--- src/rtl/instr_split_queue_if.sv ---
// Handshake/bus bundle for instr_split_queue.
// Fetch side : in_valid, in_ready, in_word, in_pc.
// Decode side: out_valid, out_ready, out_pc and the pre-split fields of the head
//              word (opcode, rs, rt, rd, shamt, funct, immediate, imm_ext, jump_tgt).
// The slave modport belongs to the queue; master is the fetch/decode environment.
interface instr_split_queue_if #(
    parameter int unsigned PC_W  = 32,
    parameter int unsigned EXT_W = 32
);
    logic             in_valid;
    logic             in_ready;
    logic [31:0]      in_word;
    logic [PC_W-1:0]  in_pc;

    logic             out_valid;
    logic             out_ready;
    logic [PC_W-1:0]  out_pc;
    logic [5:0]       opcode;
    logic [4:0]       rs;
    logic [4:0]       rt;
    logic [4:0]       rd;
    logic [4:0]       shamt;
    logic [5:0]       funct;
    logic [15:0]      immediate;
    logic [EXT_W-1:0] imm_ext;
    logic [PC_W-1:0]  jump_tgt;

    modport slave (
        input  in_valid, in_word, in_pc, out_ready,
        output in_ready, out_valid, out_pc, opcode, rs, rt, rd, shamt, funct,
               immediate, imm_ext, jump_tgt
    );

    modport master (
        output in_valid, in_word, in_pc, out_ready,
        input  in_ready, out_valid, out_pc, opcode, rs, rt, rd, shamt, funct,
               immediate, imm_ext, jump_tgt
    );
endinterface

--- src/rtl/instr_split_queue.sv ---
// Decode-side instruction queue: DEPTH-entry first-word-fall-through FIFO of
// (word, pc) pairs with the head entry pre-split into MIPS fields.
// Ports:
//   clk   - rising-edge clock
//   rst   - synchronous active-high reset
//   flush - synchronous queue clear for branch/jump redirect
//   bus   - instr_split_queue_if.slave (fetch push side, decode pop side, head fields)
module instr_split_queue #(
    parameter int unsigned DEPTH    = 4,
    parameter int unsigned PC_W     = 32,
    parameter int unsigned EXT_W    = 32,
    parameter int unsigned LOGIC_ZX = 1
) (
    input  logic                clk,
    input  logic                rst,
    input  logic                flush,
    instr_split_queue_if.slave  bus
);
    localparam int unsigned PTR_W = $clog2(DEPTH);
    localparam int unsigned CNT_W = PTR_W + 1;
    // Bits below 28 of the jump target come from the instruction, the rest from pc+4.
    localparam logic [PC_W-1:0] LOW_MASK = PC_W'(28'hFFF_FFFF);

    logic [31:0]     word_mem [DEPTH];
    logic [PC_W-1:0] pc_mem   [DEPTH];

    logic [PTR_W-1:0] wr_ptr_q, wr_ptr_d;
    logic [PTR_W-1:0] rd_ptr_q, rd_ptr_d;
    logic [CNT_W-1:0] cnt_q, cnt_d;

    logic in_ready, out_valid, push, pop;

    assign in_ready  = (cnt_q != CNT_W'(DEPTH));
    assign out_valid = (cnt_q != '0);
    assign push      = bus.in_valid & in_ready;
    assign pop       = out_valid & bus.out_ready;

    // Pointer/count next state; flush discards any push or pop of the same cycle.
    always_comb begin
        wr_ptr_d = wr_ptr_q;
        rd_ptr_d = rd_ptr_q;
        cnt_d    = cnt_q + CNT_W'(push) - CNT_W'(pop);
        if (push) wr_ptr_d = wr_ptr_q + PTR_W'(1);
        if (pop)  rd_ptr_d = rd_ptr_q + PTR_W'(1);
        if (flush) begin
            wr_ptr_d = '0;
            rd_ptr_d = '0;
            cnt_d    = '0;
        end
    end

    always_ff @(posedge clk) begin
        if (rst) begin
            wr_ptr_q <= '0;
            rd_ptr_q <= '0;
            cnt_q    <= '0;
        end else begin
            wr_ptr_q <= wr_ptr_d;
            rd_ptr_q <= rd_ptr_d;
            cnt_q    <= cnt_d;
        end
    end

    // Storage is intentionally not reset; out_valid gates everything read from it.
    always_ff @(posedge clk) begin
        if (push && !flush) begin
            word_mem[wr_ptr_q] <= bus.in_word;
            pc_mem[wr_ptr_q]   <= bus.in_pc;
        end
    end

    logic [31:0]      head_word;
    logic [PC_W-1:0]  head_pc;
    logic [PC_W-1:0]  pc_plus4;
    logic [15:0]      imm;
    logic [5:0]       op;
    logic [EXT_W-1:0] imm_ext;

    assign head_word = out_valid ? word_mem[rd_ptr_q] : 32'h0;
    assign head_pc   = out_valid ? pc_mem[rd_ptr_q]   : '0;
    assign pc_plus4  = head_pc + PC_W'(4);
    assign imm       = head_word[15:0];
    assign op        = head_word[31:26];

    // Logical immediates zero-extend and LUI pre-shifts when LOGIC_ZX is set.
    always_comb begin
        imm_ext = EXT_W'(signed'(imm));
        if (LOGIC_ZX != 0) begin
            if (op == 6'h0C || op == 6'h0D || op == 6'h0E)
                imm_ext = EXT_W'(imm);
            else if (op == 6'h0F)
                imm_ext = EXT_W'({imm, 16'h0000});
        end
    end

    assign bus.in_ready  = in_ready;
    assign bus.out_valid = out_valid;
    assign bus.out_pc    = head_pc;
    assign bus.opcode    = head_word[31:26];
    assign bus.rs        = head_word[25:21];
    assign bus.rt        = head_word[20:16];
    assign bus.rd        = head_word[15:11];
    assign bus.shamt     = head_word[10:6];
    assign bus.funct     = head_word[5:0];
    assign bus.immediate = imm;
    assign bus.imm_ext   = imm_ext;
    assign bus.jump_tgt  = out_valid
                         ? ((pc_plus4 & ~LOW_MASK) | PC_W'({head_word[25:0], 2'b00}))
                         : '0;
endmodule

--- src/flat_wrapper.sv ---
// flat-port wrapper written by rule: the top's interface ports become plain ports
module instr_split_queue_flat 
#(
    parameter int unsigned DEPTH    = 4,
    parameter int unsigned PC_W     = 32,
    parameter int unsigned EXT_W    = 32,
    parameter int unsigned LOGIC_ZX = 1
)
  (clk, rst, flush, bus_in_valid, bus_in_word, bus_in_pc, bus_out_ready, bus_in_ready, bus_out_valid, bus_out_pc, bus_opcode, bus_rs, bus_rt, bus_rd, bus_shamt, bus_funct, bus_immediate, bus_imm_ext, bus_jump_tgt);
  instr_split_queue_if #(.PC_W(PC_W), .EXT_W(EXT_W)) bus_i ();
  input  logic clk;
  input  logic rst;
  input  logic flush;
  input wire logic [$bits(bus_i.in_valid)-1:0] bus_in_valid;
  input wire logic [$bits(bus_i.in_word)-1:0] bus_in_word;
  input wire logic [$bits(bus_i.in_pc)-1:0] bus_in_pc;
  input wire logic [$bits(bus_i.out_ready)-1:0] bus_out_ready;
  output wire logic [$bits(bus_i.in_ready)-1:0] bus_in_ready;
  output wire logic [$bits(bus_i.out_valid)-1:0] bus_out_valid;
  output wire logic [$bits(bus_i.out_pc)-1:0] bus_out_pc;
  output wire logic [$bits(bus_i.opcode)-1:0] bus_opcode;
  output wire logic [$bits(bus_i.rs)-1:0] bus_rs;
  output wire logic [$bits(bus_i.rt)-1:0] bus_rt;
  output wire logic [$bits(bus_i.rd)-1:0] bus_rd;
  output wire logic [$bits(bus_i.shamt)-1:0] bus_shamt;
  output wire logic [$bits(bus_i.funct)-1:0] bus_funct;
  output wire logic [$bits(bus_i.immediate)-1:0] bus_immediate;
  output wire logic [$bits(bus_i.imm_ext)-1:0] bus_imm_ext;
  output wire logic [$bits(bus_i.jump_tgt)-1:0] bus_jump_tgt;
  assign bus_i.in_valid = bus_in_valid;
  assign bus_i.in_word = bus_in_word;
  assign bus_i.in_pc = bus_in_pc;
  assign bus_i.out_ready = bus_out_ready;
  assign bus_in_ready = bus_i.in_ready;
  assign bus_out_valid = bus_i.out_valid;
  assign bus_out_pc = bus_i.out_pc;
  assign bus_opcode = bus_i.opcode;
  assign bus_rs = bus_i.rs;
  assign bus_rt = bus_i.rt;
  assign bus_rd = bus_i.rd;
  assign bus_shamt = bus_i.shamt;
  assign bus_funct = bus_i.funct;
  assign bus_immediate = bus_i.immediate;
  assign bus_imm_ext = bus_i.imm_ext;
  assign bus_jump_tgt = bus_i.jump_tgt;
  instr_split_queue #(.DEPTH(DEPTH), .PC_W(PC_W), .EXT_W(EXT_W), .LOGIC_ZX(LOGIC_ZX)) u_core (.clk(clk), .rst(rst), .flush(flush), .bus(bus_i));
endmodule
--- config.mk ---
export PLATFORM = asap7
export DESIGN_NAME = instr_split_queue_flat
export DESIGN_NICKNAME = d
export VERILOG_FILES = /design/src/rtl/instr_split_queue_if.sv /design/src/rtl/instr_split_queue.sv /design/src/flat_wrapper.sv
export SDC_FILE = /design/constraint.sdc
export NUM_CORES = 1
export LEC_CHECK = 0
export BUFFER_PORTS_ARGS = -buffer_cell BUFx2_ASAP7_75t_R
export CAP_MARGIN = 5
export CORE_MARGIN = 0.5
export CORE_UTILIZATION = 58
export CORNER = BC
export CTS_CLUSTER_SIZE = 25
export DETAILED_ROUTE_END_ITERATION = 7
export HOLD_SLACK_MARGIN = 8.0
export PLACE_DENSITY = 0.86
export RECOVER_POWER = 100
export SLEW_MARGIN = 10
export SYNTH_ARGS = -nofsm -noshare
export SYNTH_HDL_FRONTEND = slang
export SYNTH_SLANG_ARGS = --single-unit
export TNS_END_PERCENT = 5
--- constraint.sdc ---
# times in ps, capacitances in fF
create_clock -name clk -period 287 [get_ports clk]
set_input_delay 14.35 -clock clk [delete_from_list [all_inputs] [get_ports clk]]
set_output_delay 14.35 -clock clk [all_outputs]
set_load 3 [all_outputs]
# Word-level counts from Yosys, hierarchy flattened
# Memory sizes are Yosys's and may differ from the RTL's. A register that Yosys moved wholly into a read port is not among the register bits.
# Index checks and enable logic that the tools add are counted.
# totals
elab_cells,35
input_bits,69
register_bits,7
mem_bits_rw,256
mem_count,2
out_inout_bits,146
# op_classes
addsub,5
eq_ne,5
mux,11
bitwise,3
n_reduce_logical,6
# mem_list
memory,words,width,read_ports,rd_ports_with_merged_regs,write_ports,line_no,rtl
u_core.pc_mem,4,32,1,1,1,instr_split_queue.sv:25,logic [PC_W-1:0] pc_mem [DEPTH];
u_core.word_mem,4,32,1,1,1,instr_split_queue.sv:24,logic [31:0] word_mem [DEPTH];
# op_table
cell,count
$mux 32,4
$add 32x3->32 const B,1
$or 32x28->32,1
$mux 31,1
$eq 6x4->1 const B,4
$mux 2,4
$add 2x1->2 const B,2
$add 3x1->3,1
$ne 3x3->1 const B,1
$reduce_bool 3->1,1
$sub 3x1->3,1
$and 1x1->1,2
$logic_or 1x1->1,2
$mux 1,2
$reduce_or 2->1,1
$logic_and 1x1->1,1
$logic_not 1->1,1

# Depth between registers and ports, before layout
# Gate-level depths: netlist (run 1).
# logic_depth
depth_word,6
depth_mapped,10
depth_no_buf,7

# Worst setup path after synthesis (run 1)
# No wires, ideal clock.
# synth_path
kind,register -> output
from,register (tool-made name)
to,output bus_rs[0]
required_ps,272.6
path_stages_with_launch,10
arrival_time_ps,231.9
path_slack_ps,40.8
n_path_buf,7
path_cell_list,DFFHQNx1 -> BUFx6f -> BUFx3 -> BUFx3 -> BUFx3 -> BUFx2 -> BUFx2 -> OA211x2 -> OA21x2 -> BUFx2
# synth_rtl
element,line_no,rtl
to (decl),flat_wrapper.sv:22,output wire logic [$bits(bus_i.rs)-1:0] bus_rs;

==> summary.md, run 1 <==
The flow ran to the end, but the final reports show violations. The checks that failed: setup timing. Data on the critical path is required at its endpoint by 273 ps. For this run, the detailed router's first-pass iteration total came to 4.

The final routed wire length divided by cell count was 2.03 µm. Entering global routing, the biggest net connects 69 pins. The cell area power density is 17500 nW/µm².

The starting DRC count in detailed routing is 325, and the die height is 18.8 µm. TritonCTS created 30 clock buffers. The time the final worst path needs with I/O delays and setup is 343 ps. The logs give 2102 for the net total in the final layout and 2.91 GHz for the maximum achievable frequency. Synthesis produced a netlist whose cell count is 1483.

Data arrives at the worst endpoint at 329 ps. After global routing the overflow that remains totals 0. At the pin with the least slew margin, the transition time is 201 ps. The tools report the smallest setup slack after layout as -56.4 ps. The startpoint of the most critical hold path was rst. End point of the most critical hold path: u_core.wr_ptr_q[0]. 215 I/O pins were placed. The tool flagged a number of max-cap violations equal to 0. The tools report the maximum buffer depth of the clock tree as 3.

In this run the core area contains 65 standard-cell rows. The fraction of final layout cells with drive strength greater than 1 was 47.5%; the clock-pin transition on the worst setup and hold timing paths was 13 ps. The tools report the residual antenna-violating net count after detailed routing as 0.

The tools report the synthesized area as 183 µm². After detailed routing, the number of vias per cell comes to 6.92. For the global placer's final weighted congestion, the log shows 0.551. The tree is rooted in a BUFx4_ASAP7_75t_R. The part of the Yosys area used for sequential elements is 42.1%, and the portion of the clock cycle consumed by the worst path in the final layout is 120%.

The worst register-to-register path begins at u_core.cnt_q[1]. Counting distinct cell types in the post-synthesis netlist gives 29. Setup violations remaining at the end of the flow were counted as 43.

End of the worst register-to-register path: u_core.pc_mem[3][1]. Detailed placement ended at an HPWL of 2.39 mm. For the setup TNS, the log shows -1831 ps. The logs give 5.26 ps for the clock skew and 1 for the H-tree depth reported by CTS.

The run gives 37.1% as the tightest slew margin relative to the limit. The horizontal extent of the die works out to 18.8 µm. The starting density of the core is 59.0%, and the number of sinks handled by clock tree synthesis is 265. The critical path is of the register to output pin type. In this run, synthesis produced a sequential element count of 265. The quantity of I/O buffers inserted on ports was 212; the remaining routing DRC violations was 0.

Number of vias in the routed layout: 15.1k. The number of instances on the worst hold path is 7. TritonCTS built the clock tree. The run gives 4.43 mm as the total detailed-routing wirelength. The analysis attributes to cell leakage a power of 161 nW. 0 antenna diodes ended up in the layout. For this run, the number of standard cells in the final layout without fillers is 2184.

Across the VDD grid, the largest voltage drop is 5.35 mV. The number of warnings printed during yosys synthesis was 1; the synthesis-to-finish area growth was 29.6%. Yosys attributes the largest share of cell area to DFFHQNx1_ASAP7_75t_R 42%, AO21x1_ASAP7_75t_R 14%, NOR2x1_ASAP7_75t_R 12%, OA211x2_ASAP7_75t_R 7.4%, NAND2x1_ASAP7_75t_R 5.8%.

STA classifies the critical path startpoint as a register. The number of hold violations in the final report is 0. Setup repair after global routing could not meet its margin everywhere. Highest net fanout along the worst path: 6.

Endpoint class of the critical path: an output pin. Clock latency on the worst-skew pair, taken at its later pin, is 75 ps. The total global-route track usage was 14.4%. Summed over all instances, the cell type with the most area after synthesis is DFFHQNx1_ASAP7_75t_R.

The post-synthesis area per instance was 0.124 µm²; the worst-case reg-to-reg path depth was 8. The number of pins exceeding their max-slew limit in the final report was 0. The via count of the first global-routing pass is 14.1k, and the area inside the core boundary is 311 µm². Before CTS, the worst setup slack after placement is 9.91 ps.

Across all register-to-register paths, the minimum setup slack is 2 ps. The die covers 353 µm². The first global-routing pass estimated 6.68 mm of wire. The worst hold path belongs to the class input port to register.

Total power for the finished layout comes to 4.17 mW. The area share of the leading cell type in the synthesized netlist was 42.1%; the number of instances in the placed design was 1708.
area by class of cell:
cell class / count / area, µm²
sequential: 265 / 77.3
clock inverter: 2 / 0.190
tap: 130 / 3.79
inverter: 126 / 5.58
timing repair buffer: 666 / 53.6
multi-input combinational: 942 / 89.7
tie: 2 / 0.0875
fill: 1258 / 73.0
clock buffer: 51 / 7.57
critical path, stage by stage, from the launching register on:
cell	delay (ps)
DFFHQNx3_ASAP7_75t_R	54
BUFx12f_ASAP7_75t_R	18
BUFx4f_ASAP7_75t_R	18
NAND2x1_ASAP7_75t_R	7
OA211x2_ASAP7_75t_R	27
AO21x1_ASAP7_75t_R	22
AND5x2_ASAP7_75t_R	20
AND3x4_ASAP7_75t_R	20
NAND3x1_ASAP7_75t_R	16
XNOR2x2_ASAP7_75t_R	27
BUFx2_ASAP7_75t_R	17
registers in the layout, indices dropped and copies added, names as in the netlist, named ones only:
signal	count
u_core.wr_ptr_q	2
u_core.cnt_q	3
u_core.rd_ptr_q	2
u_core.pc_mem	128
u_core.word_mem	128
cell families after synthesis:
family | share of synthesized area (%)
AO/OA/AOI/OAI | 25.6
XOR/XNOR | 0.532
buffers and inverters | 9.82
flip-flops | 42.1
other | 0.0238
AND/OR/NAND/NOR | 21.9
routing by layer:
layer / global-route usage (%) / routed length, µm
M3: 31.9 / 2310
M6: 0 / 0
M5: 2.18 / 112
M2: 31.8 / 1450
M7: 0 / 0
M4: 3.32 / 561
through the flow:
step	area, µm²	utilization [%]	hold slack (ps)
after floorplan	184	-	17.9
after global placement	195	62.7	33.4
after detailed placement	195	62.7	33.6
after CTS	232	74.6	-43.0
after global routing	238	76.5	11.2
final	238	76.5	13.7
synth_stat cells, drive strengths merged:
cell	count
AND4	5
XNOR2	5
NAND2	122
NOR2	260
OR2	15
OAI21	13
OA211	116
DFFHQN	265
INV	126
AO221	1
AND5	4
AND2	35
OA22	6
AND3	8
XOR2	1
AOI21	1
TIELO	1
NAND3	2
BUF	152
AO21	287
OR3	2
OA21	56
where the power goes:
group          leakage, nW  internal [mW]  total [mW]  switching (mW)
registers             38.0           1.79        2.00           0.206
logic                  116          0.602        1.00           0.401
clock network         6.51          0.658        1.16           0.506
how the worst max path moves through the flow:
stage	from	slack [ps]	to
after floorplan	register	41	bus_rs[0]
after detailed placement	register	10	bus_imm_ext[19]
after CTS	register	-52	bus_jump_tgt[31]
after global placement	register	13	bus_imm_ext[19]
final	register	-56	bus_jump_tgt[29]
after global routing	register	-63	bus_jump_tgt[31]
what timing repair did:
item	4_1_cts	5_1_grt
gates cloned	7	6
gates resized for setup	48	41
endpoints found under the hold margin	265	33
setup endpoints to repair	101	111
hold buffers	356	49
setup buffers	4	1
pin swaps	10	19
cells in the final DEF, fill, tap and decap left out, types with 2 or more instances in the layout:
cell / n
AND2x2_ASAP7_75t_R: 34
AND2x4_ASAP7_75t_R: 2
AND3x1_ASAP7_75t_R: 5
AND3x4_ASAP7_75t_R: 3
AND4x2_ASAP7_75t_R: 4
AND5x1_ASAP7_75t_R: 2
AND5x2_ASAP7_75t_R: 2
AO21x1_ASAP7_75t_R: 285
AO21x2_ASAP7_75t_R: 2
BUFx12_ASAP7_75t_R: 4
BUFx12f_ASAP7_75t_R: 10
BUFx2_ASAP7_75t_R: 617
BUFx24_ASAP7_75t_R: 2
BUFx3_ASAP7_75t_R: 19
BUFx4_ASAP7_75t_R: 3
BUFx4f_ASAP7_75t_R: 13
BUFx6f_ASAP7_75t_R: 18
BUFx8_ASAP7_75t_R: 29
DFFHQNx1_ASAP7_75t_R: 263
INVx1_ASAP7_75t_R: 124
INVx3_ASAP7_75t_R: 2
NAND2x1_ASAP7_75t_R: 119
NAND2x2_ASAP7_75t_R: 3
NOR2x1_ASAP7_75t_R: 259
NOR2x2_ASAP7_75t_R: 2
OA211x2_ASAP7_75t_R: 116
OA21x2_ASAP7_75t_R: 56
OA22x2_ASAP7_75t_R: 6
OAI21x1_ASAP7_75t_R: 13
OR2x2_ASAP7_75t_R: 13
OR2x6_ASAP7_75t_R: 2
OR3x1_ASAP7_75t_R: 2
TIELOx1_ASAP7_75t_R: 2
XNOR2x2_ASAP7_75t_R: 5
Note: power is estimated with default switching activity, not from simulation.
==> run 2, diff against run 1 <==
PLACE_DENSITY = not set   (was 0.86)
PLACE_DENSITY_LB_ADDON = 0.12   (was not set)
==> run 2 against run 1 <==
Wire length is 4.9% lower. Clock skew is 0.88 ps lower. Maximum frequency is 0.67% lower. Die area stayed put. Utilization is 1.5 points higher. Clock-buffer cell count is 5 higher. Sequential share of layout area is 0.62 points lower. Sequential power hardly changed. Critical path depth stayed put. The run still ends with setup timing unresolved.
==> summary.md, run 2 (synthesis results as in run 1) <==
The flow ran to the end, but the final reports show violations. The final reports fail on setup timing. The net switching share of the total power was 26.1% (-0.66 points); the fraction of final layout cells with drive strength greater than 1 was 47.9% (+0.45 points). Number of pins exceeding their max-slew limit in the final report: 0 (unchanged).

For the setup TNS, the log shows -1815 ps (+16.1 ps). TritonCTS built the clock tree. The static leakage is 167 nW (+4.1%). The tools report the M4 track utilization from global routing as 2.85% (-0.47 points). The horizontal extent of the die came out at 18.8 µm (unchanged). The M3 track demand over resource is 30.4% (-1.5 points), and the row count is 65 (unchanged). The H-tree depth reported by CTS is 1 (unchanged).

The logs give 4 (unchanged) for the number of detailed-routing iterations run before antenna repair and 1.11 mW (-0.51%) for the switching component of the power. The run gives 81 (+17%) as the maximum number of pins on one net before global-route repair. For the top-level I/O count, the log shows 215 (unchanged).

The post-DP HPWL is 2.31 mm (-3.5%). The M2 track demand over resource in global routing is 30.7% (-1.1 points). The maximum vdd drop was 4.75 mV (-11%). The run gives 2113 (+0.52%) as the net total in the final layout. For the remaining routing DRC violations, the log shows 0 (unchanged). The critical path is of the register to output pin type. The tools report the total power as 4.25 mW (+2.0%). The CTS root buffer is BUFx4_ASAP7_75t_R.

The time the final worst path needs with I/O delays and setup came out at 346 ps (+2.30 ps). The die height is 18.8 µm (unchanged). In the final layout, the registers with the most flip-flops are u_core.pc_mem x128, u_core.word_mem x128, u_core.cnt_q x3.

For the total global-route track usage, the log shows 13.7% (-0.61 points). The number of instances on the worst hold path came out at 7 (unchanged). The maximum achievable frequency is 2.89 GHz (-0.67%). For the max-cap check violation count, the log shows 0 (unchanged). For the overall die area, the log shows 353 µm² (unchanged).

The quantity of I/O buffers inserted on ports works out to 212 (unchanged). The number of hold violations in the final report was 0 (unchanged). Setup repair after global routing could not meet its margin everywhere. The logs give 13.5k (-4.2%) for the via count of the first global-routing pass and 4.21 mm (-4.9%) for the total detailed-routing wirelength.

The combinational share of power was 23.8% (-0.3 points). Clock-pin transition on the worst setup and hold timing paths: 13 ps (about the same). The portion of the clock cycle consumed by the worst path in the final layout was 120% (+0.80 points); the number of instances in the placed design was 1712 (+0.23%). For the clock power share, the log shows 29.3% (+1.4 points). The library cell used most frequently in the layout, excluding fill and tap cells, is BUFx2_ASAP7_75t_R. The run gives 45.3% (+8.3 points) as the tightest slew margin relative to the limit. Number of sinks handled by clock tree synthesis: 265 (unchanged).

Global route total overflow: 0 (unchanged). STA classifies the critical path endpoint as an output pin. The worst setup path is launched from a register. The number of standard cells in the layout, taps in and fillers out was 2198 (+0.64%); the clock skew was 4.38 ps (-0.880 ps). The number of buffers inserted during clock tree synthesis was 31 (+3.3%).

In the layout the commonest cells are 587 x BUFx2_ASAP7_75t_R, 285 x AO21x1_ASAP7_75t_R, 263 x DFFHQNx1_ASAP7_75t_R, 259 x NOR2x1_ASAP7_75t_R, 124 x INVx1_ASAP7_75t_R. The run gives 78.0% (+1.5 points) as the final core area utilization. For the global-route wire length before repair, the log shows 6.37 mm (-4.5%).

The final routed wire length divided by cell count works out to 1.92 µm (-5.5%). Starting density of the core: 59.0% (unchanged). The antenna diode instance count came out at 0 (unchanged).

The tools report the area inside the core boundary as 311 µm² (unchanged). For the count of endpoints failing setup in the final report, the log shows 70 (+63%). The routing layer with the top usage in global route is M2. The run gives 3.14 mW (+2.9%) as the internal cell power. The min-delay analysis places its worst path in the category input port to register. For the register-to-register path setup slack, the log shows -12 ps (-14 ps).

Highest net fanout along the worst path: 8 (+2). The run gives 331 ps (+2 ps) as the data arrival time of the critical path. The tools report the maximum buffer depth of the clock tree as 3 (unchanged). The number of vias in the routed layout was 14.7k (-2.6%). For the required time of the worst setup path, the log shows 273 ps (about the same). The starting DRC count in detailed routing was 258 (-21%); the synthesis-to-finish area growth was 32.1%. The cell area power density came out at 17500 nW/µm² (about the same). The average vias per placed instance was 6.70 (-3.2%); the insertion delay of the later-clocked pin in the worst-skew pair was 74 ps (about the same). The proportion of power drawn by flip-flops and latches came out at 46.9% (-1.1 points). The measured slew at the worst slew-check pin works out to 175 ps (-26.5 ps).

The logs give 0 (unchanged) for the residual antenna-violating net count after detailed routing and -58.7 ps (-2.30 ps) for the smallest setup slack after layout. For the global placer's final weighted congestion, the log shows 0.542 (-1.7%). The worst-case reg-to-reg path depth works out to 8 (unchanged).
==> run 2: cell count changes in the layout (fill, tap and decap cells not counted), sizes merged <==
cell / delta
BUF: +15
INV: -2
CKINVDC: +1
==> run 2: worst paths after layout <==
path	from	endpoint
hold / removal	rst	u_core.cnt_q[1]
setup reg to reg	u_core.cnt_q[1]	u_core.pc_mem[0][13]
setup / recovery	register	bus_jump_tgt[31]
hold reg to reg	u_core.pc_mem[2][14]	u_core.pc_mem[2][14]
==> run 2: routing by layer <==
layer | routed length [µm] | vias to the layer above | share of wire, %
M4 | 464 | 116 | 11
M7 | 0 | - | 0
M2 | 1500 | 7816 | 36
M1 | - | 5950 | -
M3 | 2150 | 844 | 51
M6 | 0 | 0 | 0
M5 | 99 | 0 | 2.4
==> run 2: worst max-delay path: stages, from the launching register on <==
cell and delay [ps]:
DFFHQNx3_ASAP7_75t_R 54, BUFx12f_ASAP7_75t_R 21, BUFx12f_ASAP7_75t_R 15, NAND2x2_ASAP7_75t_R 8
OA211x2_ASAP7_75t_R 21, OA22x2_ASAP7_75t_R 18, AND5x2_ASAP7_75t_R 30, AND3x4_ASAP7_75t_R 23
AND3x4_ASAP7_75t_R 22, XOR2x1_ASAP7_75t_R 17, BUFx3_ASAP7_75t_R 17
==> run 2: power groups by stage <==
stage | Sequential (mW) | Combinational, mW | Clock, mW
3_3_place_gp | 2.03 | 0.801 | 0
3_5_place_dp | 2.03 | 0.808 | 0
6_report | 2.00 | 1.01 | 1.24
4_1_cts | 1.99 | 0.962 | 1.25
2_1_floorplan | 2.02 | 0.699 | 0
5_1_grt | 2.01 | 1.05 | 1.29
==> run 2: cell type report <==
| class | instances | area, µm² |
|---|---|---|
| clock inverters | 1 | 0.321 |
| multi-input cells | 942 | 90.1 |
| repair buffers | 676 | 56.8 |
| well taps | 130 | 3.79 |
| clock buffers | 56 | 8.44 |
| tie cells | 2 | 0.0875 |
| inverters | 126 | 5.58 |
| flip-flops and latches | 265 | 77.3 |
| fillers | 1509 | 68.4 |
==> run 2: what timing repair did <==
item,4_1_cts,5_1_grt
endpoints found under the hold margin,265,33
pin swaps,15,14
gates resized for setup,50,79
setup buffers,2,4
endpoints found under the setup margin,103,111
cloned,8,9
hold buffers,357,49
==> run 2: through the flow <==
step	setup WS, ps	hold WS [ps]	area (µm²)
floorplan	40.8	17.9	184
global placement	11.1	33.6	196
detailed placement	8.75	33.7	196
CTS	-57.5	-43.7	234
global route	-67.6	8.26	242
finish	-58.7	13.4	242
==> run 3, diff against run 2 <==
PLACE_DENSITY = 0.82   (was not set)
PLACE_DENSITY_LB_ADDON = not set   (was 0.12)
RECOVER_POWER = not set   (was 100)
==> run 3 against run 2 <==
The run still ends with setup timing unresolved. Critical path depth unchanged. Global-route usage increased by 0.41 points. Utilization decreased by 1.9 points. Flip-flop and latch count unchanged. Via count increased by 0.53%. Clock-buffer cell count unchanged. Die area unchanged. Clock skew increased by 0.22 ps. Register-to-register slack improved by 49 ps. Design area decreased by 2.5%. Worst hold slack got worse by 1.7 ps. Wire length increased by 1.7%. Largest power group unchanged. Highest routed layer unchanged.
==> summary.md, run 3 (synthesis results as in run 1) <==
The horizontal extent of the die was 18.8 µm (unchanged); the tightest slew margin relative to the limit was 60.8% (+16 points). In this run the clock root is driven by a BUFx4_ASAP7_75t_R. The wire length on M3 is 2.19 mm (+2.2%).

The tools report the maximum buffer depth of the clock tree as 3 (unchanged). TritonCTS built the clock tree. The logs give 0 (unchanged) for the global route total overflow and 195 µm² (-0.55%) for the instance area at placement. STA classifies the critical path endpoint as an output pin.

Design area: 236 µm² (-2.5%). The number of sinks handled by clock tree synthesis was 265 (unchanged); the clock skew was 4.60 ps (+0.223 ps). The total global-route track usage was 14.2% (+0.41 points); the count of endpoints failing setup in the final report was 89 (+27%). The residual antenna-violating net count after detailed routing was 0 (unchanged); the setup TNS was -2478 ps (-663 ps). Global placer's final weighted congestion: 0.549 (+1.4%). The largest registers in the layout are u_core.pc_mem x128, u_core.word_mem x128, u_core.cnt_q x3. The tools report the total power as 4.17 mW (-1.9%). The run gives 311 µm² (unchanged) as the area inside the core boundary. The portion of the clock cycle consumed by the worst path in the final layout is 121% (about the same).

The required time of the worst setup path is 273 ps (about the same). For the worst hold slack after final layout, the log shows 11.7 ps (-1.71 ps). The tools report the wire length on M2 as 1.46 mm (-3.1%). For the H-tree depth reported by CTS, the log shows 1 (unchanged).

The run gives 30 (-3.2%) as the number of buffers inserted during clock tree synthesis. The cell area power density is 17600 nW/µm² (+0.64%), and the number of pins exceeding their max-slew limit in the final report is 0 (unchanged). Post-DP HPWL: 2.37 mm (+2.8%). Type of element launching the critical path: a register. The measured slew at the worst slew-check pin was 125 ps (-49.6 ps); the die height was 18.8 µm (unchanged).

The tools report the number of vias in the routed layout as 14.8k (+0.53%). The starting density of the core is 59.0% (unchanged). For the number of fill cells in the layout, the log shows 1405 (-6.9%). The total detailed-routing wirelength was 4.28 mm (+1.7%); the smallest setup slack after layout was -58.9 ps (-0.236 ps). The time the final worst path needs with I/O delays and setup was 346 ps (+0.236 ps); the highest net fanout along the worst path was 14 (+6).

The flow ran to the end, but the final reports show violations. The global-route wire length before repair was 6.54 mm (+2.7%); the row count was 65 (unchanged). The final core area utilization was 76.1% (-1.9 points); the average vias per placed instance was 6.79 (+1.4%). The checks that failed: setup timing.

In this run the most critical hold path is launched from bus_out_ready. Setup repair after global routing could not meet its margin everywhere. Overall die area: 353 µm² (unchanged). The static leakage is 158 nW (-5.8%). The synthesis-to-finish area growth was 28.9%; the amount of wire on M4 after detailed routing was 519 µm (+12%).

The worst register-to-register path begins at u_core.cnt_q[0]. Leaving out fill and tap cells, the most frequent cells in the layout are 620 x BUFx2_ASAP7_75t_R, 287 x AO21x1_ASAP7_75t_R, 263 x DFFHQNx1_ASAP7_75t_R, 259 x NOR2x1_ASAP7_75t_R, 125 x INVx1_ASAP7_75t_R. The number of hold violations in the final report was 0 (unchanged). The number of detailed-routing iterations run before antenna repair is 4 (unchanged), and the insertion delay of the later-clocked pin in the worst-skew pair is 76 ps (about the same). The quantity of I/O buffers inserted on ports is 212 (unchanged), and the maximum number of pins on one net before global-route repair is 61 (-25%). The antenna diode instance count came out at 0 (unchanged). The clock-pin transition on the worst setup and hold timing paths is 12 ps (about the same), and the starting DRC count in detailed routing is 336 (+30%). The most common cell after layout, fill and taps aside is BUFx2_ASAP7_75t_R.

The critical path is of the register to output pin type. The path category of the worst min-delay check was input port to register. The final routed wire length divided by cell count is 1.97 µm (+2.6%).

The logs give 2094 (-0.90%) for the net total in the final layout and 13.9k (+3.2%) for the via count of the first global-routing pass. The remaining routing DRC violations is 0 (unchanged), and the fraction of final layout cells with drive strength greater than 1 is 47.2% (-0.73 points). The logs give 215 (unchanged) for the top-level I/O count and 0 (unchanged) for the max-cap check violation count.

The maximum vdd drop is 5.38 mV (+13%). The tools report the data arrival time of the critical path as 332 ps (about the same). Maximum achievable frequency: 2.89 GHz (about the same).
==> run 3: changes by cell type in the layout (fill, tap and decap cells not counted), sizes merged <==
cell,delta
BUF,-18
CKINVDC,-1
==> run 3: path summary, 6_finish.rpt <==
path / slack [ps] / endpoint / cells after the start
setup / recovery: -59 / bus_jump_tgt[31] / 10
hold reg to reg: 50 / u_core.word_mem[2][0] / 2
setup reg to reg: 37 / u_core.word_mem[2][18] / 8
hold / removal: 12 / register / 6
==> run 3: metal layers <==
layer,vias up,part of all wire (%),GRT usage [%]
M1,5912,-,-
M4,142,12,2.67
M2,7710,34,31.0
M7,-,0,0
M5,0,2.7,2.66
M6,0,0,0
M3,1040,51,31.8
==> run 3: power breakdown <==
group	total (mW)	switching [mW]	leakage (nW)	internal [mW]
Combinational	1.00	0.396	113	0.608
Clock	1.17	0.501	6.52	0.669
Sequential	2.00	0.204	38.0	1.79
==> run 3: through the flow <==
| step | setup slack [ps] | cells |
|---|---|---|
| after floorplan | 40.8 | 1484 |
| after global placement | 10.9 | 1705 |
| after detailed placement | 8.64 | 1705 |
| after CTS | -55.1 | 2129 |
| after global routing | -67.8 | 2179 |
| final | -58.9 | 2179 |
==> run 3: critical path, cell delays in order, from the launching register on <==
cell and delay (ps):
DFFHQNx3_ASAP7_75t_R 48, BUFx6f_ASAP7_75t_R 19, BUFx6f_ASAP7_75t_R 16, BUFx16f_ASAP7_75t_R 16, OA211x2_ASAP7_75t_R 22, OA22x2_ASAP7_75t_R 18
AND5x2_ASAP7_75t_R 30, AND3x4_ASAP7_75t_R 24, AND3x4_ASAP7_75t_R 22, XOR2x1_ASAP7_75t_R 15, BUFx3_ASAP7_75t_R 15
==> run 3: repair_timing <==
| action | in CTS | in global routing |
|---|---|---|
| setup buffers | 4 | 0 |
| cloned | 7 | 2 |
| hold buffers | 357 | 48 |
| setup endpoints to repair | 93 | 97 |
| hold endpoints to repair | 265 | 29 |
| pin swaps | 7 | 7 |
| resized for setup | 31 | 12 |
==> run 3: cell type report <==
cell class | count | area (µm²) | share of cell area (%)
clock buffers | 56 | 7.90 | 3.34
inverters | 126 | 5.54 | 2.34
flip-flops and latches | 265 | 77.3 | 32.7
tie cells | 2 | 0.0875 | 0.0370
well taps | 130 | 3.79 | 1.60
multi-input cells | 942 | 89.8 | 38.0
repair buffers | 658 | 52.0 | 22.0
